## config.mk

```make
export PLATFORM = ihp-sg13g2
export DESIGN_NAME = crossbar_2x2
export DESIGN_NICKNAME = d
export VERILOG_FILES = /design/src/rtl/crossbar_pkg.sv /design/src/rtl/xbar_slave_port.sv /design/src/rtl/crossbar_2x2.sv
export SDC_FILE = /design/constraint.sdc
export NUM_CORES = 1
export LEC_CHECK = 0
export BUFFER_PORTS_ARGS = -buffer_cell sg13g2_buf_2
export CAP_MARGIN = 40
export CORE_MARGIN = 20
export CORE_UTILIZATION = 41
export DETAILED_ROUTE_END_ITERATION = 8
export GPL_ROUTABILITY_DRIVEN = 0
export GPL_TIMING_DRIVEN = 0
export PLACE_DENSITY = 0.8
export SLEW_MARGIN = 20
export SYNTH_ARGS = -nofsm -noshare
export SYNTH_HDL_FRONTEND = slang
export SYNTH_SLANG_ARGS = --single-unit
```

## constraint.sdc

```tcl
create_clock -name clk -period 0.98 [get_ports clk]
set_input_delay 0.196 -clock clk [delete_from_list [all_inputs] [get_ports clk]]
set_output_delay 0.196 -clock clk [all_outputs]
set_load 0.02 [all_outputs]
```

## src/rtl/crossbar_pkg.sv

```systemverilog
// crossbar_pkg: shared types and constants for the 2x2 request crossbar.
// Holds the slave-port FSM encoding, master/slave ids and the grant picker.
package crossbar_pkg;

   typedef enum logic [1:0] {
      ST_IDLE = 2'b00,
      ST_FWD  = 2'b01,
      ST_RESP = 2'b10
   } xbar_state_t;

   localparam logic SLV0 = 1'b0;
   localparam logic SLV1 = 1'b1;

   localparam logic M0 = 1'b0;
   localparam logic M1 = 1'b1;

   localparam int SEL_BIT_DEF = 31;

   // Winner among candidate masters; ptr names the favoured one
   // and only matters when both are candidates.
   function automatic logic rr_pick(
      input logic [1:0] cand,
      input logic       ptr
   );
      if (cand == 2'b11) return ptr ? M1 : M0;
      return cand[1] ? M1 : M0;
   endfunction

endpackage

```

## src/rtl/xbar_slave_port.sv

```systemverilog
// xbar_slave_port: one slave-side port of the crossbar.
// Masks and arbitrates master requests (round-robin), owns the
// IDLE/FWD/RESP handshake with the slave and forwards the granted
// master's bus.
// Ports:
//   clk, reset          clock, async active-low reset
//   m_req, m_cmd        per-master request / write flag
//   m0_addr, m1_addr    master addresses
//   m0_wdata, m1_wdata  master write data
//   m_ack               registered master acks (mask during pulse)
//   s_req .. s_wdata    slave-side request bus
//   s_ack               slave ack
//   ack_done            one-cycle completion (RESP and ack low)
//   grant_id            master currently owning this port
module xbar_slave_port
   import crossbar_pkg::*;
#(
   parameter int   DATA_W  = 32,
   parameter int   ADDR_W  = 32,
   parameter int   SEL_BIT = SEL_BIT_DEF,
   parameter logic IDX     = SLV0
) (
   input  logic              clk,
   input  logic              reset,
   input  logic [1:0]        m_req,
   input  logic [1:0]        m_cmd,
   input  logic [ADDR_W-1:0] m0_addr,
   input  logic [ADDR_W-1:0] m1_addr,
   input  logic [DATA_W-1:0] m0_wdata,
   input  logic [DATA_W-1:0] m1_wdata,
   input  logic [1:0]        m_ack,
   output logic              s_req,
   output logic              s_cmd,
   output logic [ADDR_W-1:0] s_addr,
   output logic [DATA_W-1:0] s_wdata,
   input  logic              s_ack,
   output logic              ack_done,
   output logic              grant_id
);

   xbar_state_t state_q;
   logic        ptr_q;
   logic        gid_q;
   logic        req_q;
   logic [1:0]  hit;
   logic [1:0]  cand;
   logic        sel_m1;

   assign hit[0] = (m0_addr[SEL_BIT] == IDX);
   assign hit[1] = (m1_addr[SEL_BIT] == IDX);

   // A master in its ack cycle is masked so a held req
   // is not re-granted on top of its own completion.
   assign cand = m_req & hit & ~m_ack;

   always_ff @(posedge clk or negedge reset) begin
      if (!reset) begin
         state_q <= ST_IDLE;
         ptr_q   <= M0;
         gid_q   <= M0;
         req_q   <= 1'b0;
      end else begin
         unique case (state_q)
            ST_IDLE: begin
               if (|cand) begin
                  gid_q   <= rr_pick(cand, ptr_q);
                  req_q   <= 1'b1;
                  state_q <= ST_FWD;
               end
            end
            ST_FWD: begin
               if (s_ack) begin
                  req_q   <= 1'b0;
                  state_q <= ST_RESP;
               end
            end
            ST_RESP: begin
               if (!s_ack) begin
                  ptr_q   <= ~gid_q;
                  state_q <= ST_IDLE;
               end
            end
            default: begin
               req_q   <= 1'b0;
               state_q <= ST_IDLE;
            end
         endcase
      end
   end

   // Idle bus follows master 0; busy bus follows the grant.
   assign sel_m1 = (state_q != ST_IDLE) && (gid_q == M1);

   assign s_req   = req_q;
   assign s_cmd   = sel_m1 ? m_cmd[1]  : m_cmd[0];
   assign s_addr  = sel_m1 ? m1_addr   : m0_addr;
   assign s_wdata = sel_m1 ? m1_wdata  : m0_wdata;

   assign ack_done = (state_q == ST_RESP) && !s_ack;
   assign grant_id = gid_q;

endmodule

```

## src/rtl/crossbar_2x2.sv

```systemverilog
// crossbar_2x2: two-master / two-slave request router.
// Address bit SEL_BIT picks the slave; each slave port arbitrates
// round-robin and the top turns completions into registered acks/rdata.
// Ports:
//   clk, reset              clock, async active-low reset
//   mN_req/cmd/addr/wdata   master request bus (N = 0,1)
//   mN_ack, mN_rdata        registered completion pulse and data
//   sK_req/cmd/addr/wdata   slave request bus (K = 0,1)
//   sK_ack, sK_rdata        slave response
module crossbar_2x2
   import crossbar_pkg::*;
#(
   parameter int DATA_W  = 32,
   parameter int ADDR_W  = 32,
   parameter int SEL_BIT = SEL_BIT_DEF
) (
   input  logic              clk,
   input  logic              reset,
   input  logic              m0_req,
   input  logic              m0_cmd,
   input  logic [ADDR_W-1:0] m0_addr,
   input  logic [DATA_W-1:0] m0_wdata,
   output logic              m0_ack,
   output logic [DATA_W-1:0] m0_rdata,
   input  logic              m1_req,
   input  logic              m1_cmd,
   input  logic [ADDR_W-1:0] m1_addr,
   input  logic [DATA_W-1:0] m1_wdata,
   output logic              m1_ack,
   output logic [DATA_W-1:0] m1_rdata,
   output logic              s0_req,
   output logic              s0_cmd,
   output logic [ADDR_W-1:0] s0_addr,
   output logic [DATA_W-1:0] s0_wdata,
   input  logic              s0_ack,
   input  logic [DATA_W-1:0] s0_rdata,
   output logic              s1_req,
   output logic              s1_cmd,
   output logic [ADDR_W-1:0] s1_addr,
   output logic [DATA_W-1:0] s1_wdata,
   input  logic              s1_ack,
   input  logic [DATA_W-1:0] s1_rdata
);

   logic [1:0] m_req;
   logic [1:0] m_cmd;
   logic [1:0] m_ack;
   logic [1:0] p_done;
   logic [1:0] p_gid;
   logic       p0_m0;
   logic       p0_m1;
   logic       p1_m0;
   logic       p1_m1;

   assign m_req = {m1_req, m0_req};
   assign m_cmd = {m1_cmd, m0_cmd};
   assign m_ack = {m1_ack, m0_ack};

   xbar_slave_port #(
      .DATA_W  (DATA_W),
      .ADDR_W  (ADDR_W),
      .SEL_BIT (SEL_BIT),
      .IDX     (SLV0)
   ) u_port0 (
      .clk      (clk),
      .reset    (reset),
      .m_req    (m_req),
      .m_cmd    (m_cmd),
      .m0_addr  (m0_addr),
      .m1_addr  (m1_addr),
      .m0_wdata (m0_wdata),
      .m1_wdata (m1_wdata),
      .m_ack    (m_ack),
      .s_req    (s0_req),
      .s_cmd    (s0_cmd),
      .s_addr   (s0_addr),
      .s_wdata  (s0_wdata),
      .s_ack    (s0_ack),
      .ack_done (p_done[0]),
      .grant_id (p_gid[0])
   );

   xbar_slave_port #(
      .DATA_W  (DATA_W),
      .ADDR_W  (ADDR_W),
      .SEL_BIT (SEL_BIT),
      .IDX     (SLV1)
   ) u_port1 (
      .clk      (clk),
      .reset    (reset),
      .m_req    (m_req),
      .m_cmd    (m_cmd),
      .m0_addr  (m0_addr),
      .m1_addr  (m1_addr),
      .m0_wdata (m0_wdata),
      .m1_wdata (m1_wdata),
      .m_ack    (m_ack),
      .s_req    (s1_req),
      .s_cmd    (s1_cmd),
      .s_addr   (s1_addr),
      .s_wdata  (s1_wdata),
      .s_ack    (s1_ack),
      .ack_done (p_done[1]),
      .grant_id (p_gid[1])
   );

   // Completion of port K on behalf of master N.
   assign p0_m0 = p_done[0] && (p_gid[0] == M0);
   assign p0_m1 = p_done[0] && (p_gid[0] == M1);
   assign p1_m0 = p_done[1] && (p_gid[1] == M0);
   assign p1_m1 = p_done[1] && (p_gid[1] == M1);

   always_ff @(posedge clk or negedge reset) begin
      if (!reset) begin
         m0_ack   <= 1'b0;
         m1_ack   <= 1'b0;
         m0_rdata <= '0;
         m1_rdata <= '0;
      end else begin
         m0_ack <= p0_m0 || p1_m0;
         m1_ack <= p0_m1 || p1_m1;
         if (p0_m0)      m0_rdata <= s0_rdata;
         else if (p1_m0) m0_rdata <= s1_rdata;
         if (p0_m1)      m1_rdata <= s0_rdata;
         else if (p1_m1) m1_rdata <= s1_rdata;
      end
   end

endmodule

```

==> impl_metrics.py <==
metrics = {
    "outcome": {
        "status": "finished, violations left",
        "violations": "max-fanout violations, negative setup slack",
    },
    "power": {
        "p_sw_share_pct": 29.6,
        "cellPowerDensity_nw_per_um2": 1460,
        "p_total_mw": 26.4,
        "power.leakage_nw": 547,
        "power_frac_clock_pct": 14.0,
        "p_switching_mw": 7.81,
        "ir_worst_vdd_mv": 18.3,
        "p_seq_share_pct": 26.2,
        "p_comb_share_pct": 59.8,
        "power.internal_mw": 18.5,
    },
    "grt": {
        "grt_pass1_wl_um": 54300,
        "grt_overflow": 0,
        "grt_max_degree": 17,
        "antenna_found_initial": 0,
        "grt_use_total_pct": 13.7,
        "grt_pass1_vias": 5849,
    },
    "sta": {
        "period_share_pct": 157,
        "min_period_ps": 1540,
        "tightest_slew_ps": 246,
        "max_slew_margin_pct": 90.2,
        "setup_tns_ps": -78090,
        "rsz0062_at_grt": "true",
        "finalHoldViolCount": 0,
        "timing.final.ws_setup_ps": -560,
        "fanout_violations": 1,
        "setup_violations": 197,
        "fin_skew_ps": 2.72,
        "fmax_ghz": 0.650,
        "final_max_slew_viol_count": 0,
    },
    "die": {
        "die_h_um": 193,
        "taps": 0,
        "die_w_um": 193,
        "row_count": 39,
        "die-area_sq_um": 37100,
        "core_sq_um": 22400,
        "initial_core_util_pct": 42.6,
        "io_pins": 398,
    },
    "setup_path": {
        "worstPathCellList": "o21ai_1 > buf_2 > buf_1 > buf_8 > mux2_2 > buf_4",
        "critPathSlowestCell": "mux2_2",
        "path_class": "flip-flop to output port",
        "cpPeakStageDelay_ps": 210,
        "crit_buf_inv": 4,
        "crit_path_end_kind": "output port",
        "crit_cells": 6,
        "startpoint_type": "flip-flop",
        "worstPathRequired_ps": 780,
        "r2r_cells": 10,
        "cp_max_fo": 8,
        "cp.arrival_ps": 1340,
        "crit_family": "buffers and inverters",
    },
    "clock_tree": {
        "clock-sinks": 76,
        "ctsLongestPathBuffers": 2,
        "cts_tree": "done",
        "cts_root_buf": "buf_8",
        "cts_inserted_buffers": 17,
        "cts_hold_buffers": 0,
        "cts_max_level": 4,
        "clkSlewWorstSetupHoldPaths_ps": 30,
        "clock_latency_ps": 290,
    },
    "logic_synthesis": {
        "synth-seq-area-share_pct": 39.0,
        "synth_common_cells": "mux2_1 (257), dfrbpq_1 (76), buf_4 (13)",
        "ys_ff_latch": 76,
        "yosys.area_share.simple_pct": 2.77,
        "synth_compound_area_share_pct": 1.63,
        "synth_top_area_share_pct": 48.8,
        "synth.most_common_cell": "mux2_1",
        "synth_area_leaders": "mux2_1 (49%), dfrbpq_1 (39%), buf_16 (2.9%)",
        "syn_inst": 419,
        "synth-xor-area-share_pct": 0.152,
        "synth_comb_area_leader": "multiplexers",
        "syn_area_sq_um": 9550,
        "yosys.cell_types.count": 22,
        "yosys.area.top_type": "mux2_1",
        "muxShareOfSynthArea_pct": 48.8,
        "syn_nets": 619,
        "avgSynthCellArea_sq_um": 22.8,
        "dominantRegCellSynth": "dfrbpq_1",
        "synth_warnings": 1,
    },
    "cells_and_area": {
        "n_fill_cell": 717,
        "final_nets": 1118,
        "instances_no_fill": 931,
        "drive_gt1_share_pct": 65.0,
        "antenna_cells": 0,
        "synthToLayoutAreaGrowth_pct": 88.5,
    },
    "job": {
        "cap_viol_max_count": 0,
    },
    "drt": {
        "routed_wl_um": 42300,
        "vias_per_cell": 6.16,
        "drtIter0Drc": 419,
        "ant_nets": 0,
        "routedWlPerCell_um": 45.4,
        "dr.pass1.iters": 4,
        "vias": 5739,
        "drc": 0,
    },
    "placement": {
        "place_hpwl_um": 29700,
        "portBuffers": 397,
        "placedCellCount": 852,
    },
    "worst_hold_path": {
        "min_delay_path_depth": 2,
        "hold_path_class": "input pin to flip-flop",
    },
}
==> per-layer routing <==
metal | wire [um] | share of wire, % | up-vias | GRT usage [%]
Metal5 | 40 | 0.095 | - | 0.124
Metal3 | 18700 | 44 | 279 | 21.2
Metal1 | - | - | 2604 | -
Metal4 | 2120 | 5.0 | 10 | 1.32
Metal2 | 21400 | 51 | 2846 | 33.5
==> final timing paths <==
path,slack [ps],start,end
setup / recovery,-560,u_port0.state_q[1],s0_wdata[26]
hold / removal,90,s0_ack,u_port0.state_q[1]
setup reg to reg,-310,u_port1.state_q[0],m0_rdata[13]
hold reg to reg,300,u_port1.ptr_q,u_port1.ptr_q
max in group asynchronous,90,reset,m1_rdata[30]
min in group asynchronous,290,reset,u_port1.ptr_q
==> cells in the final DEF (no fill, tap or decap), drive strengths merged <==
cell type    n
nand2        7
or3          2
dfrbpq      76
buf        541
inv         11
nand3b       2
nor3         3
a21oi        7
and2         4
nor4         1
a22oi        1
xor2         1
nand2b       5
o21ai        9
or2          1
nor2         3
mux2       257
==> sequential cells by signal (all words and copies together), names as in the netlist, 2 cells and up <==
register / cells
m1_rdata: 32
u_port1.state_q: 2
u_port0.state_q: 2
m0_rdata: 32
==> repair_timing <==
item | CTS | global route
pin swaps | 6 | 6
setup buffers | 34 | 30
gates resized for setup | 226 | 73
setup endpoints to repair | 192 | 201
gates cloned | 0 | 0
==> metrics by stage <==
stage / setup slack [ps] / instance area [sq um] / utilization [%] / hold WS, ps
after global routing: -623 / 18000 / 80.2 / 74.5
after detailed placement: -798 / 13700 / 61.3 / 297
final: -560 / 18000 / 80.2 / 91.8
after global placement: -371 / 13500 / 60.1 / 283
after CTS: -531 / 17200 / 76.9 / 76.8
after floorplan: -23.6 / 9880 / - / 271
==> power by group through the flow <==
stage / logic (mW) / clock network (mW) / registers [mW]
2_1_floorplan: 6.36 / 0 / 7.52
3_3_place_gp: 10.4 / 0 / 6.84
3_5_place_dp: 10.9 / 0 / 6.88
4_1_cts: 14.4 / 3.73 / 6.89
5_1_grt: 16.3 / 3.85 / 7.00
6_report: 15.8 / 3.70 / 6.90
==> kinds of logic (layout without fill, tap and decap cells) <==
logic type,after synthesis,in the layout
and+or+nand+nor,28,28
DFF,76,76
AOI/OAI and AO/OA,17,17
xor gates and xnor gates,1,1
buffers and inverters,40,552
muxes,257,257
==> cell type report <==
cell class	count	area [sq um]	area share [%]
flip-flops and latches	76	3730	20.7
clock buffers	28	829	4.61
plain buffers	25	902	5.01
repair buffers	488	7180	39.9
multi-input cells	303	5300	29.4
clock inverters	4	21.8	0.121
inverters	7	38.1	0.212
Power figures use the tool's default switching activity.
